<file path="src/rtl/cb_pkg.sv">
// Shared types and elaboration-time helpers for the parametrised X connection block.
package cb_pkg;

  typedef enum logic [1:0] {IDLE, SHIFT, FULL, OVER} cfg_state_e;

  function automatic int sel_w_of(input int mux_size);
    return (mux_size < 2) ? 1 : $clog2(mux_size);
  endfunction

  function automatic int total_of(input int num_ipin, input int mux_size);
    return num_ipin * sel_w_of(mux_size);
  endfunction

  // Input pairs (left, right) walk across the channel STRIDE tracks at a time.
  function automatic int track_of(input int k, input int j, input int chan_w, input int stride);
    return (k + (j / 2) * stride) % chan_w;
  endfunction

endpackage

</file>
<file path="src/rtl/cb_cfg_dbuf.sv">
// Double-buffered configuration chain: shadow shift register, frame counter/FSM,
// and the active select register that only changes on a validated commit.
module cb_cfg_dbuf
  import cb_pkg::*;
#(
  parameter int TOTAL = 24
) (
  input  logic             prog_clk,
  input  logic             prog_reset_n,
  input  logic             ccff_head,
  input  logic             cfg_en,
  input  logic             cfg_commit,
  input  logic             cfg_clear,
  output logic             ccff_tail,
  output logic             cfg_valid,
  output logic             cfg_loaded,
  output logic             cfg_err,
  output logic [TOTAL-1:0] active
);

  localparam int CNT_W = $clog2(TOTAL + 2);
  localparam logic [CNT_W-1:0] FULL_CNT = CNT_W'(TOTAL);
  localparam logic [CNT_W-1:0] OVER_CNT = CNT_W'(TOTAL + 1);

  logic [TOTAL-1:0] shadow_q, shadow_d;
  logic [TOTAL-1:0] active_q, active_d;
  logic [CNT_W-1:0] count_q, count_d;
  cfg_state_e       state_q, state_d;
  logic             valid_q, valid_d;
  logic             loaded_q, loaded_d;
  logic             err_q, err_d;
  logic             commit_ok;

  assign commit_ok = cfg_commit && !cfg_en && !cfg_clear && (state_q == FULL);

  always_comb begin
    shadow_d = shadow_q;
    active_d = active_q;
    count_d  = count_q;
    valid_d  = valid_q;
    loaded_d = 1'b0;
    err_d    = err_q;

    if (cfg_en) begin
      shadow_d = {shadow_q[TOTAL-2:0], ccff_head};
      if (count_q != OVER_CNT) count_d = count_q + 1'b1;
    end

    // Clear wins over commit; a shift in the same cycle still lands but the count restarts.
    if (cfg_clear) begin
      count_d = '0;
      err_d   = 1'b0;
    end else if (cfg_commit) begin
      if (commit_ok) begin
        active_d = shadow_q;
        valid_d  = 1'b1;
        loaded_d = 1'b1;
        count_d  = '0;
      end else begin
        err_d = 1'b1;
      end
    end

    if (count_d == '0)           state_d = IDLE;
    else if (count_d < FULL_CNT) state_d = SHIFT;
    else if (count_d == FULL_CNT) state_d = FULL;
    else                         state_d = OVER;
  end

  always_ff @(posedge prog_clk or negedge prog_reset_n) begin
    if (!prog_reset_n) begin
      shadow_q <= '0;
      active_q <= '0;
      count_q  <= '0;
      state_q  <= IDLE;
      valid_q  <= 1'b0;
      loaded_q <= 1'b0;
      err_q    <= 1'b0;
    end else begin
      shadow_q <= shadow_d;
      active_q <= active_d;
      count_q  <= count_d;
      state_q  <= state_d;
      valid_q  <= valid_d;
      loaded_q <= loaded_d;
      err_q    <= err_d;
    end
  end

  assign ccff_tail  = shadow_q[TOTAL-1];
  assign cfg_valid  = valid_q;
  assign cfg_loaded = loaded_q;
  assign cfg_err    = err_q;
  assign active     = active_q;

endmodule

</file>
<file path="src/rtl/cbx_param_dbuf.sv">
// Parametrised X-direction connection block: per-pin muxes over the channel
// driven by a double-buffered configuration, plus channel pass-throughs.
module cbx_param_dbuf
  import cb_pkg::*;
#(
  parameter int CHAN_W   = 9,
  parameter int NUM_IPIN = 8,
  parameter int MUX_SIZE = 6,
  parameter int STRIDE   = 4
) (
  input  logic                prog_clk,
  input  logic                prog_reset_n,
  input  logic [CHAN_W-1:0]   chanx_left_in,
  input  logic [CHAN_W-1:0]   chanx_right_in,
  output logic [CHAN_W-1:0]   chanx_left_out,
  output logic [CHAN_W-1:0]   chanx_right_out,
  output logic [NUM_IPIN-1:0] ipin_out,
  input  logic                ccff_head,
  input  logic                cfg_en,
  input  logic                cfg_commit,
  input  logic                cfg_clear,
  output logic                ccff_tail,
  output logic                cfg_valid,
  output logic                cfg_loaded,
  output logic                cfg_err
);

  localparam int SEL_W = sel_w_of(MUX_SIZE);
  localparam int TOTAL = total_of(NUM_IPIN, MUX_SIZE);
  localparam int PAD_W = 1 << SEL_W;

  logic [TOTAL-1:0] active;

  cb_cfg_dbuf #(.TOTAL(TOTAL)) u_cfg (
    .prog_clk     (prog_clk),
    .prog_reset_n (prog_reset_n),
    .ccff_head    (ccff_head),
    .cfg_en       (cfg_en),
    .cfg_commit   (cfg_commit),
    .cfg_clear    (cfg_clear),
    .ccff_tail    (ccff_tail),
    .cfg_valid    (cfg_valid),
    .cfg_loaded   (cfg_loaded),
    .cfg_err      (cfg_err),
    .active       (active)
  );

  assign chanx_left_out  = chanx_right_in;
  assign chanx_right_out = chanx_left_in;

  // Mux inputs are padded to a power of two with zeros so out-of-range selects drive 0.
  for (genvar k = 0; k < NUM_IPIN; k++) begin : g_pin
    logic [PAD_W-1:0] in_pad;
    logic [SEL_W-1:0] sel;

    assign sel = active[k*SEL_W +: SEL_W];

    for (genvar j = 0; j < PAD_W; j++) begin : g_in
      if (j >= MUX_SIZE) begin : g_pad
        assign in_pad[j] = 1'b0;
      end else if (j % 2 == 0) begin : g_left
        assign in_pad[j] = chanx_left_in[track_of(k, j, CHAN_W, STRIDE)];
      end else begin : g_right
        assign in_pad[j] = chanx_right_in[track_of(k, j, CHAN_W, STRIDE)];
      end
    end

    assign ipin_out[k] = cfg_valid & in_pad[sel];
  end

endmodule

</file>
<file path="config.mk">
export PLATFORM = asap7
export DESIGN_NAME = cbx_param_dbuf
export DESIGN_NICKNAME = d
export VERILOG_FILES = /design/src/rtl/cb_pkg.sv /design/src/rtl/cb_cfg_dbuf.sv /design/src/rtl/cbx_param_dbuf.sv
export SDC_FILE = /design/constraint.sdc
export NUM_CORES = 1
export LEC_CHECK = 0
export BUFFER_PORTS_ARGS = -buffer_cell BUFx2_ASAP7_75t_R
export CAP_MARGIN = 20
export CORE_MARGIN = 1.2
export CORE_UTILIZATION = 40
export CORNER = BC
export CTS_CLUSTER_DIAMETER = 50
export DETAILED_ROUTE_END_ITERATION = 8
export HOLD_SLACK_MARGIN = 5.0
export PLACE_DENSITY_LB_ADDON = 0.1
export SLEW_MARGIN = 20
export SYNTH_ARGS = -nofsm -noshare
export SYNTH_HDL_FRONTEND = slang
export SYNTH_SLANG_ARGS = --single-unit
</file>
<file path="constraint.sdc">
# times in ps, capacitances in fF
create_clock -name prog_clk -period 275 [get_ports prog_clk]
set_input_delay 13.75 -clock prog_clk [delete_from_list [all_inputs] [get_ports prog_clk]]
set_output_delay 13.75 -clock prog_clk [all_outputs]
set_load 5 [all_outputs]
</file>
==> results of run 1 <==
[metal layers]
layer / routed length [um] / vias up / part of all wire / GRT usage
M1: - / 1193 / - / -
M2: 365 / 1734 / 0.41 / 0.153
M3: 424 / 130 / 0.48 / 0.129
M4: 61 / 37 / 0.069 / 0.0184
M5: 35 / 2 / 0.039 / 0.0294
M6: 0 / 2 / 0 / 0
M7: 1 / - / 0.0011 / 0
[through the flow]
step                setup slack [ps]  hold WS, ps  utilization  instances
CTS                             53.1         7.73        0.491        510
floorplan                        103        -3.15            -        381
detailed placement              69.4         24.9        0.469        487
global placement                72.3         25.0        0.469        487
finish                          54.7         6.79        0.491        510
global route                    47.4         8.52        0.491        510
[cell type report]
type	count	area share
flip-flops and latches	58	0.399
multi-input cells	196	0.358
repair buffers	63	0.0853
tie cells	58	0.0461
well taps	78	0.0413
clock buffers	16	0.0373
inverters	41	0.0328
[power groups by stage]
stage | combinational, uW | sequential, uW | clock [uW]
final | 106 | 294 | 297
after global routing | 112 | 296 | 310
after CTS | 107 | 294 | 300
after detailed placement | 104 | 300 | 0
after global placement | 104 | 300 | 0
after floorplan | 80.4 | 296 | 0
[flip-flops by register name (all words and copies together), names as in the netlist]
register and cells:
u_cfg.shadow_q 24, u_cfg.active 24, u_cfg.count_q 5, u_cfg.state_q 2, u_cfg.cfg_loaded 1, u_cfg.cfg_valid 1
u_cfg.cfg_err 1
[cell usage after synthesis, types with 2 or more instances]
master                   instances
BUFx6f_ASAP7_75t_R               3
AOI21x1_ASAP7_75t_R             29
DFFASRHQNx1_ASAP7_75t_R         58
OR2x2_ASAP7_75t_R                2
AND4x1_ASAP7_75t_R               2
AND3x1_ASAP7_75t_R              13
OA211x2_ASAP7_75t_R             14
OR3x1_ASAP7_75t_R                2
NAND2x1_ASAP7_75t_R             31
NOR2x1_ASAP7_75t_R               3
INVx1_ASAP7_75t_R               40
OA21x2_ASAP7_75t_R              31
NOR2x2_ASAP7_75t_R               2
OR4x1_ASAP7_75t_R                2
AND2x2_ASAP7_75t_R              37
AO21x1_ASAP7_75t_R              18
BUFx2_ASAP7_75t_R               24
OAI21x1_ASAP7_75t_R              3
AOI211x1_ASAP7_75t_R             2
[worst register-to-register path, stage delays in order, from the launching register on]
cell and delay, ps:
DFFASRHQNx1_ASAP7_75t_R 46, NOR2x2_ASAP7_75t_R 12, AND3x4_ASAP7_75t_R 27, NAND2x2_ASAP7_75t_R 20, INVx2_ASAP7_75t_R 26, BUFx6f_ASAP7_75t_R 31, NAND2x1_ASAP7_75t_R 16, OA21x2_ASAP7_75t_R 17
[worst paths after layout]
| kind | end | slack (ps) | cells past startpoint |
|---|---|---|---|
| worst max register to register | u_cfg.active[5]$_DFFE_PN0P_ | 67 | 7 |
| worst max-delay path | ipin_out[4] | 55 | 6 |
| max in group asynchronous | u_cfg.shadow_q[2]$_DFFE_PN0P_ | 231 | 1 |
| worst min register to register | u_cfg.shadow_q[7]$_DFFE_PN0P_ | 42 | 1 |
| min in group prog_clk | u_cfg.cfg_err$_DFFE_PN0P_ | 8 | 5 |
| worst min-delay path | u_cfg.active[11]$_DFFE_PN0P_ | 7 | 1 |
[repair_timing]
item                                   CTS  global route
endpoints found under the hold margin    7             0
hold buffers                             7             0
setup endpoints to repair                0             0
setup buffers                            0             0
[cells by family after synthesis]
logic type      Yosys count  share of synthesized area
simple gates             97                      0.193
flops                    58                      0.480
buf+inv                  69                     0.0891
xor+xnor                  1                    0.00350
compound gates           98                      0.233
other cells               1                   0.000955
==> impl_metrics.toml, run 1 <==
[status]
run_status = "complete, no violations"

[routing]
vias_per_cell = 6.07
drc = 0
drt_pass1_iterations = 4
final_antenna_net_count = 0
wire_per_inst_um = 1.74
vias = 3098
route.final.wire_length_um = 888
detailedRoute.firstIterationViolations = 66

[worst_setup_path]
worstPathCellList = "AND2x2 > AO21x1 > OR2x2 > OA211x2 > OA21x2 > BUFx2"
critical_path.n_buffers_inverters = 1
timing.critical_path.from_type = "flip-flop"
required_ps = 261
regToRegStartpoint = "u_cfg.state_q[1]$_DFF_PN0_"
timing.critical_path.slowest_stage_cell = "DFFASRHQNx1_ASAP7_75t_R"
critical_path.startpoint = "u_cfg.active[13]$_DFFE_PN0P_"
cp_top_family = "compound AO/OA/AOI/OAI gates"
arrival_ps = 207
top_fanout_value_on_the_critical_path = 4
slowest_delay_ps = 49
crit_type = "flip-flop to output port"
endpoint_kind_of_the_worst_setup_timing_path = "output port"

[clocking]
clkLatencyLatePin_ps = 46
cts_tree = "done"
clock_sink_count = 58
cts.path.max_buffers = 2
numCtsBuffers = 9
cts.clk_slew.worst_paths_ps = 14
cts-htree-levels = 3
clock-root-buffer = "BUFx4_ASAP7_75t_R"
post_cts_resize_count = 0

[logic_synthesis]
yosys.cell_types.count = 27
netlist_top_cells_area = "DFFASRHQNx1_ASAP7_75t_R (48%), AOI21x1_ASAP7_75t_R (7.4%), AND2x2_ASAP7_75t_R (7.1%), OA21x2_ASAP7_75t_R (6.9%), NAND2x1_ASAP7_75t_R (5.9%)"
synth-warning-count = 1
async_reset_ff_frac = 1.00
yosys_register_bits = 58
netlist_area_um2 = 45.8
post_synth_inst_count = 324
syn_area_per_cell_um2 = 0.141
synth.largest_area_cell = "DFFASRHQNx1_ASAP7_75t_R"
synth-seq-area-share = 0.480
postSynth.topFlopCell = "DFFASRHQNx1_ASAP7_75t_R"
yosysTopAreaCellShare = 0.480

[pwr]
vdd_ir_max_mv = 3.36
share_comb_of_total_power = 0.152
pwr_density_cell_nw_per_um2 = 12700
totalPowerFinal_uw = 697
lkg_pwr_uw = 0.0296
pwr-share-seq = 0.422
cellInternalPower_uw = 496
power.clock.fraction = 0.426
power.switching_uw = 200
power.share.switching = 0.287

[flow_run]
maxCapViolCount = 0

[global_routing]
grt_pass1_wl_um = 1430
grt_remaining_overflow = 0
grt_start_max_net_pins = 59
track_usage = 0.0670
first_global_vias = 2869

[floorplan]
core.rowCount = 39
initial_standard_cell_utilization_of_the_core = 0.409
die_width_um = 13.1
floorplan.core_area_um2 = 112
die_area_um2 = 172
io_pins = 54
die_height_um = 13.1

[place]
numPortBuffers = 53
gp_routability_congestion = 0.506
dp_hpwl_um = 645
placed_cell_area_um2 = 52.5

[timing]
clock-skew-final_ps = 2.90
timing.final.hold_violations = 0
period_needed_ps = 220
final.period_utilization = 0.801
report.final.slew_viol_count = 0
max-slew-margin-rel = 0.380
max_clock_freq_mhz = 4540
fin_tns_setup_ps = 0
finalSetupViolations = 0
worst-slew-pin-transition_ps = 198
rsz_0062_raised_after_global_routing = "false"

[finish]
layout_commonest_cell = "BUFx2_ASAP7_75t_R"
post_route_cells_drive_above_1_share = 0.396
diodes = 0
final_cell_mix = "BUFx2_ASAP7_75t_R (62), DFFASRHQNx1_ASAP7_75t_R (58), TIEHIx1_ASAP7_75t_R (58)"
layout.area.seq_um2 = 22.0
fin_area_um2 = 55.1
multi_input_comb_area_um2 = 19.7
num-fill-cells = 633
numnets_final = 451
area_delta_synth_final_pct = 20.2

[worst_hold_path]
min_path_type = "input port to async pin"
(Power assumes the default switching activity.)
==> run 2, diff against run 1 <==
- clock period: 275 -> 210 ps (I/O delays scaled with it)
==> impl_metrics.toml, run 2 (synthesis results as in run 1) <==
[routing]
route.final.wire_length_um = 912
final_antenna_net_count = 0
detailedRoute.firstIterationViolations = 48
drt_pass1_iterations = 3
vias_per_cell = 6.19
drc = 0
wire_per_inst_um = 1.75
vias = 3231

[timing]
fin_tns_setup_ps = 0
finalSetupViolations = 0
timing.final.hold_violations = 0
worst-slew-pin-transition_ps = 88.9
period_needed_ps = 210
max_clock_freq_mhz = 4760
max-slew-margin-rel = 0.722
final.period_utilization = 1.00
rsz_0062_raised_after_global_routing = "true"
clock-skew-final_ps = 2.54
worst_hold_slack_ps = 6.56
report.final.slew_viol_count = 0

[worst_setup_path]
arrival_ps = 199
timing.critical_path.slowest_stage_cell = "DFFASRHQNx1_ASAP7_75t_R"
endpoint_kind_of_the_worst_setup_timing_path = "output port"
crit_type = "flip-flop to output port"
worst_case_reg_to_reg_path_depth = 7
worstPathCellList = "AND2x2 > AO21x1 > OR2x2 > OA211x2 > OA21x2 > BUFx6f"
required_ps = 200
timing.critical_path.from_type = "flip-flop"
slowest_delay_ps = 47
top_fanout_value_on_the_critical_path = 3

[clocking]
cts_tree = "done"
cts-htree-levels = 3
clock_sink_count = 58
cts.clk_slew.worst_paths_ps = 15
cts.path.max_buffers = 2
clkLatencyLatePin_ps = 45
clock-root-buffer = "BUFx4_ASAP7_75t_R"
numCtsBuffers = 9

[global_routing]
grt_start_max_net_pins = 34
grt_remaining_overflow = 0
first_global_vias = 2983
track_usage = 0.0685
grt_pass1_wl_um = 1460

[floorplan]
die_area_um2 = 172
core.rowCount = 39
die_width_um = 13.1
floorplan.core_area_um2 = 112
initial_standard_cell_utilization_of_the_core = 0.409
die_height_um = 13.1
io_pins = 54

[pwr]
power.switching_uw = 266
lkg_pwr_uw = 0.0312
share_comb_of_total_power = 0.154
cellInternalPower_uw = 657
power.clock.fraction = 0.429
vdd_ir_max_mv = 4.99
power.share.switching = 0.288
pwr-share-seq = 0.417
pwr_density_cell_nw_per_um2 = 16400

[place]
gp_routability_congestion = 0.520
numPortBuffers = 53
dp_hpwl_um = 661

[finish]
area_delta_synth_final_pct = 23.0
layout_commonest_cell = "BUFx2_ASAP7_75t_R"
postLayoutCoreUtil = 0.503
final_cell_mix = "BUFx2_ASAP7_75t_R (60), DFFASRHQNx1_ASAP7_75t_R (58), TIEHIx1_ASAP7_75t_R (58)"
num-fill-cells = 609
diodes = 0
post_route_cells_drive_above_1_share = 0.412
numnets_final = 464

[worst_hold_path]
min_path_type = "input port to flip-flop"
number_of_cells_on_the_worst_hold_path = 4

[flow_run]
maxCapViolCount = 0

[status]
run_status = "complete, no violations"
-- run 2: changes by cell type in the layout (fill, tap and decap cells not counted) --
cell,before,now
BUFx3_ASAP7_75t_R,2,12
BUFx2_ASAP7_75t_R,62,60
BUFx4f_ASAP7_75t_R,0,2
BUFx6f_ASAP7_75t_R,1,3
BUFx12_ASAP7_75t_R,2,3
BUFx8_ASAP7_75t_R,3,2
-- run 2: through the flow --
step / setup slack (ps) / power [uW] / area [um2] / cells
5_1_grt: -6.42 / 949 / 56.4 / 522
2_1_floorplan: 38.2 / 493 / 48.3 / 381
3_5_place_dp: 34.0 / 530 / 52.8 / 491
3_3_place_gp: 34.9 / 529 / 52.8 / 491
4_1_cts: -0.463 / 927 / 56.2 / 522
6_report: 0.0659 / 923 / 56.4 / 522
-- run 2: routing by layer --
layer  track usage  up-vias  routed length, um  share of wire
M1               -     1218                  -              -
M2           0.153     1837                362           0.40
M3           0.134      137                439           0.48
M4          0.0198       39                 75          0.082
M5          0.0299        0                 35          0.038
M6               0        0                  0              0
M7               0        -                  0              0
-- run 2: final timing paths --
| kind | startpoint | slack [ps] | end |
|---|---|---|---|
| worst max-delay path | u_cfg.active[13]$_DFFE_PN0P_ | 0.07 | ipin_out[4] |
| worst min-delay path | cfg_en | 7 | u_cfg.count_q[2]$_DFF_PN0_ |
| worst max register to register | u_cfg.state_q[1]$_DFF_PN0_ | 30 | u_cfg.active[20]$_DFFE_PN0P_ |
| worst min register to register | u_cfg.shadow_q[7]$_DFFE_PN0P_ | 42 | u_cfg.shadow_q[7]$_DFFE_PN0P_ |
| max in group asynchronous | prog_reset_n | 161 | u_cfg.active[15]$_DFFE_PN0P_ |
| min in group asynchronous | prog_reset_n | 11 | u_cfg.count_q[3]$_DFF_PN0_ |
-- run 2: area by class of cell --
cell class                 count  area (um2)  area share
inverter                      41        1.81      0.0321
clock buffer                  15        2.04      0.0362
tie                           58        2.54      0.0450
timing repair buffer          76        6.02       0.107
tap                           78        2.27      0.0404
multi-input combinational    196        19.7       0.349
sequential                    58        22.0       0.390
-- run 2: what timing repair did --
| item | CTS | global route |
|---|---|---|
| pin swaps | 1 | 3 |
| gates cloned | 0 | 0 |
| resized for setup | 4 | 8 |
| setup endpoints to repair | 3 | 6 |
| endpoints found under the hold margin | 32 | 0 |
| hold buffers | 12 | 0 |
| setup buffers | 4 | 0 |
-- run 2: worst max-delay path: cells and delay by family (launching register included) --
family	cells	cell delay (ps)
AO/OA/AOI/OAI	3	57
flip-flops	1	47
AND/OR/NAND/NOR	2	34
buffers and inverters	1	14
-- run 2: power groups by stage --
stage / registers (uW) / clock network [uW] / logic, uW
CTS: 385 / 399 / 143
detailed placement: 393 / 0 / 137
global route: 387 / 412 / 150
floorplan: 387 / 0 / 105
finish: 385 / 396 / 142
global placement: 393 / 0 / 137
==> run 3, diff against run 2 <==
- CORE_MARGIN: 1.2 -> 0.5
- HOLD_SLACK_MARGIN: 5.0 -> 6.0
==> impl_metrics.toml, run 3 (synthesis results as in run 1) <==
[status]
run_status = "finished, violations left"
failed_checks = "setup timing"

[finish]
post_route_cells_drive_above_1_share = 0.412
area_delta_synth_final_pct = 23.3
layout_commonest_cell = "BUFx2_ASAP7_75t_R"
finish.cell_count_without_fillers = 522
final_cell_mix = "BUFx2_ASAP7_75t_R (61), DFFASRHQNx1_ASAP7_75t_R (58), TIEHIx1_ASAP7_75t_R (58)"
diodes = 0
numnets_final = 465
postLayoutCoreUtil = 0.504
fin_area_um2 = 56.5

[place]
placed_cell_area_um2 = 52.9
gp_routability_congestion = 0.531
placed_cells_incl_taps = 491
post-place-ws_ps = 30.9
dp_hpwl_um = 629
numPortBuffers = 53

[clocking]
clock-root-buffer = "BUFx4_ASAP7_75t_R"
clock_sink_count = 58
cts-htree-levels = 3
clkLatencyLatePin_ps = 45
cts.clk_slew.worst_paths_ps = 15
cts.path.max_buffers = 2
numCtsBuffers = 9
cts_tree = "done"

[routing]
vias_per_cell = 6.02
drt_pass1_iterations = 4
wire_per_inst_um = 1.63
detailroute.wirelength.m4_um = 54
drc = 0
detailedRoute.firstIterationViolations = 54
wl_m2_um = 326
route.final.wire_length_um = 850
vias = 3143
final_antenna_net_count = 0
m3_layer_wire_length_in_the_routed_design_um = 441

[floorplan]
io_pins = 54
die_width_um = 11.7
die_area_um2 = 137
die_height_um = 11.7
floorplan.core_area_um2 = 112
core.rowCount = 39
initial_standard_cell_utilization_of_the_core = 0.409

[timing]
timing.final.hold_violations = 0
final.period_utilization = 1.01
worst-slew-pin-transition_ps = 85.5
worst_hold_slack_ps = 9.32
clock-skew-final_ps = 2.17
max_clock_freq_mhz = 4710
finalSetupViolations = 1
report.final.slew_viol_count = 0
rsz_0062_raised_after_global_routing = "true"
worst_slack_ps = -2.11
max-slew-margin-rel = 0.733
period_needed_ps = 212

[worst_setup_path]
timing.critical_path.from_type = "flip-flop"
arrival_ps = 202
required_ps = 200
timing.critical_path.slowest_stage_cell = "DFFASRHQNx1_ASAP7_75t_R"
slowest_delay_ps = 50
crit_type = "flip-flop to output port"
endpoint_kind_of_the_worst_setup_timing_path = "output port"
top_fanout_value_on_the_critical_path = 4
worstPathCellList = "AND2x2 > AO21x1 > OR2x2 > OA211x2 > OA21x2 > BUFx6f"

[global_routing]
globalRoute.busiestLayer = "M2"
track_usage = 0.0821
grt_util_m3 = 0.172
gr-usage-m4 = 0.0188
gr-usage-m2 = 0.178
grt_start_max_net_pins = 54
first_global_vias = 3003
grt_remaining_overflow = 0
grt_pass1_wl_um = 1400

[pwr]
pwr_density_cell_nw_per_um2 = 16300
vdd_ir_max_mv = 4.96
lkg_pwr_uw = 0.0313

[flow_run]
maxCapViolCount = 0

[worst_hold_path]
min_path_type = "input port to flip-flop"
[run 3: changes by cell type in the layout (fill, tap and decap cells not counted)]
| cell | delta |
|---|---|
| BUFx4f_ASAP7_75t_R | -2 |
| BUFx2_ASAP7_75t_R | +1 |
| BUFx8_ASAP7_75t_R | -1 |
| BUFx6f_ASAP7_75t_R | +2 |
| BUFx3_ASAP7_75t_R | -1 |
| BUFx12_ASAP7_75t_R | +1 |
[run 3: worst paths after layout]
kind | from | to | slack (ps) | depth (start not counted)
setup / recovery | u_cfg.active[13]$_DFFE_PN0P_ | ipin_out[4] | -2 | 6
hold / removal | cfg_clear | u_cfg.cfg_valid$_DFFE_PN0P_ | 9 | 4
setup reg to reg | u_cfg.state_q[1]$_DFF_PN0_ | u_cfg.active[17]$_DFFE_PN0P_ | 27 | 7
hold reg to reg | u_cfg.shadow_q[3]$_DFFE_PN0P_ | u_cfg.shadow_q[3]$_DFFE_PN0P_ | 42 | 1
max in group asynchronous | prog_reset_n | u_cfg.active[8]$_DFFE_PN0P_ | 137 | 7
min in group asynchronous | prog_reset_n | u_cfg.shadow_q[18]$_DFFE_PN0P_ | 17 | 6
[run 3: layout make-up]
| class | count | area (um2) |
|---|---|---|
| multi-input cells | 196 | 19.7 |
| flip-flops and latches | 58 | 22.0 |
| tie cells | 58 | 2.54 |
| repair buffers | 77 | 6.14 |
| well taps | 78 | 2.27 |
| fillers | 624 | 55.5 |
| inverters | 41 | 1.81 |
| clock buffers | 14 | 2.03 |
[run 3: what timing repair did]
item	in CTS	in global routing
setup buffers	4	0
hold endpoints to repair	72	0
pin swaps	2	3
setup endpoints to repair	5	6
gates resized for setup	3	8
hold buffers	13	0
[run 3: power by group]
| part | switching, uW | total [uW] | internal (uW) |
|---|---|---|---|
| Clock | 145 | 395 | 250 |
| Sequential | 35.5 | 385 | 349 |
| Combinational | 79.7 | 143 | 62.8 |
| Total | 260 | 923 | 662 |
[run 3: metal layers]
layer  up-vias  part of all wire
M3         145              0.52
M7           -                 0
M1        1219                 -
M2        1741              0.38
M5           0             0.032
M6           0                 0
M4          38             0.064
[run 3: stage by stage]
stage,power (uW),setup TNS (ps)
global route,953,-9.14
global placement,530,0
floorplan,493,0
finish,923,-2.11
detailed placement,531,0
CTS,931,-2.95
[run 3: critical path, delay by kind of cell (launching register included)]
kind / cells / cell delay, ps
buf+inv: 1 / 14
compound gates: 3 / 57
simple gates: 2 / 35
flops: 1 / 50
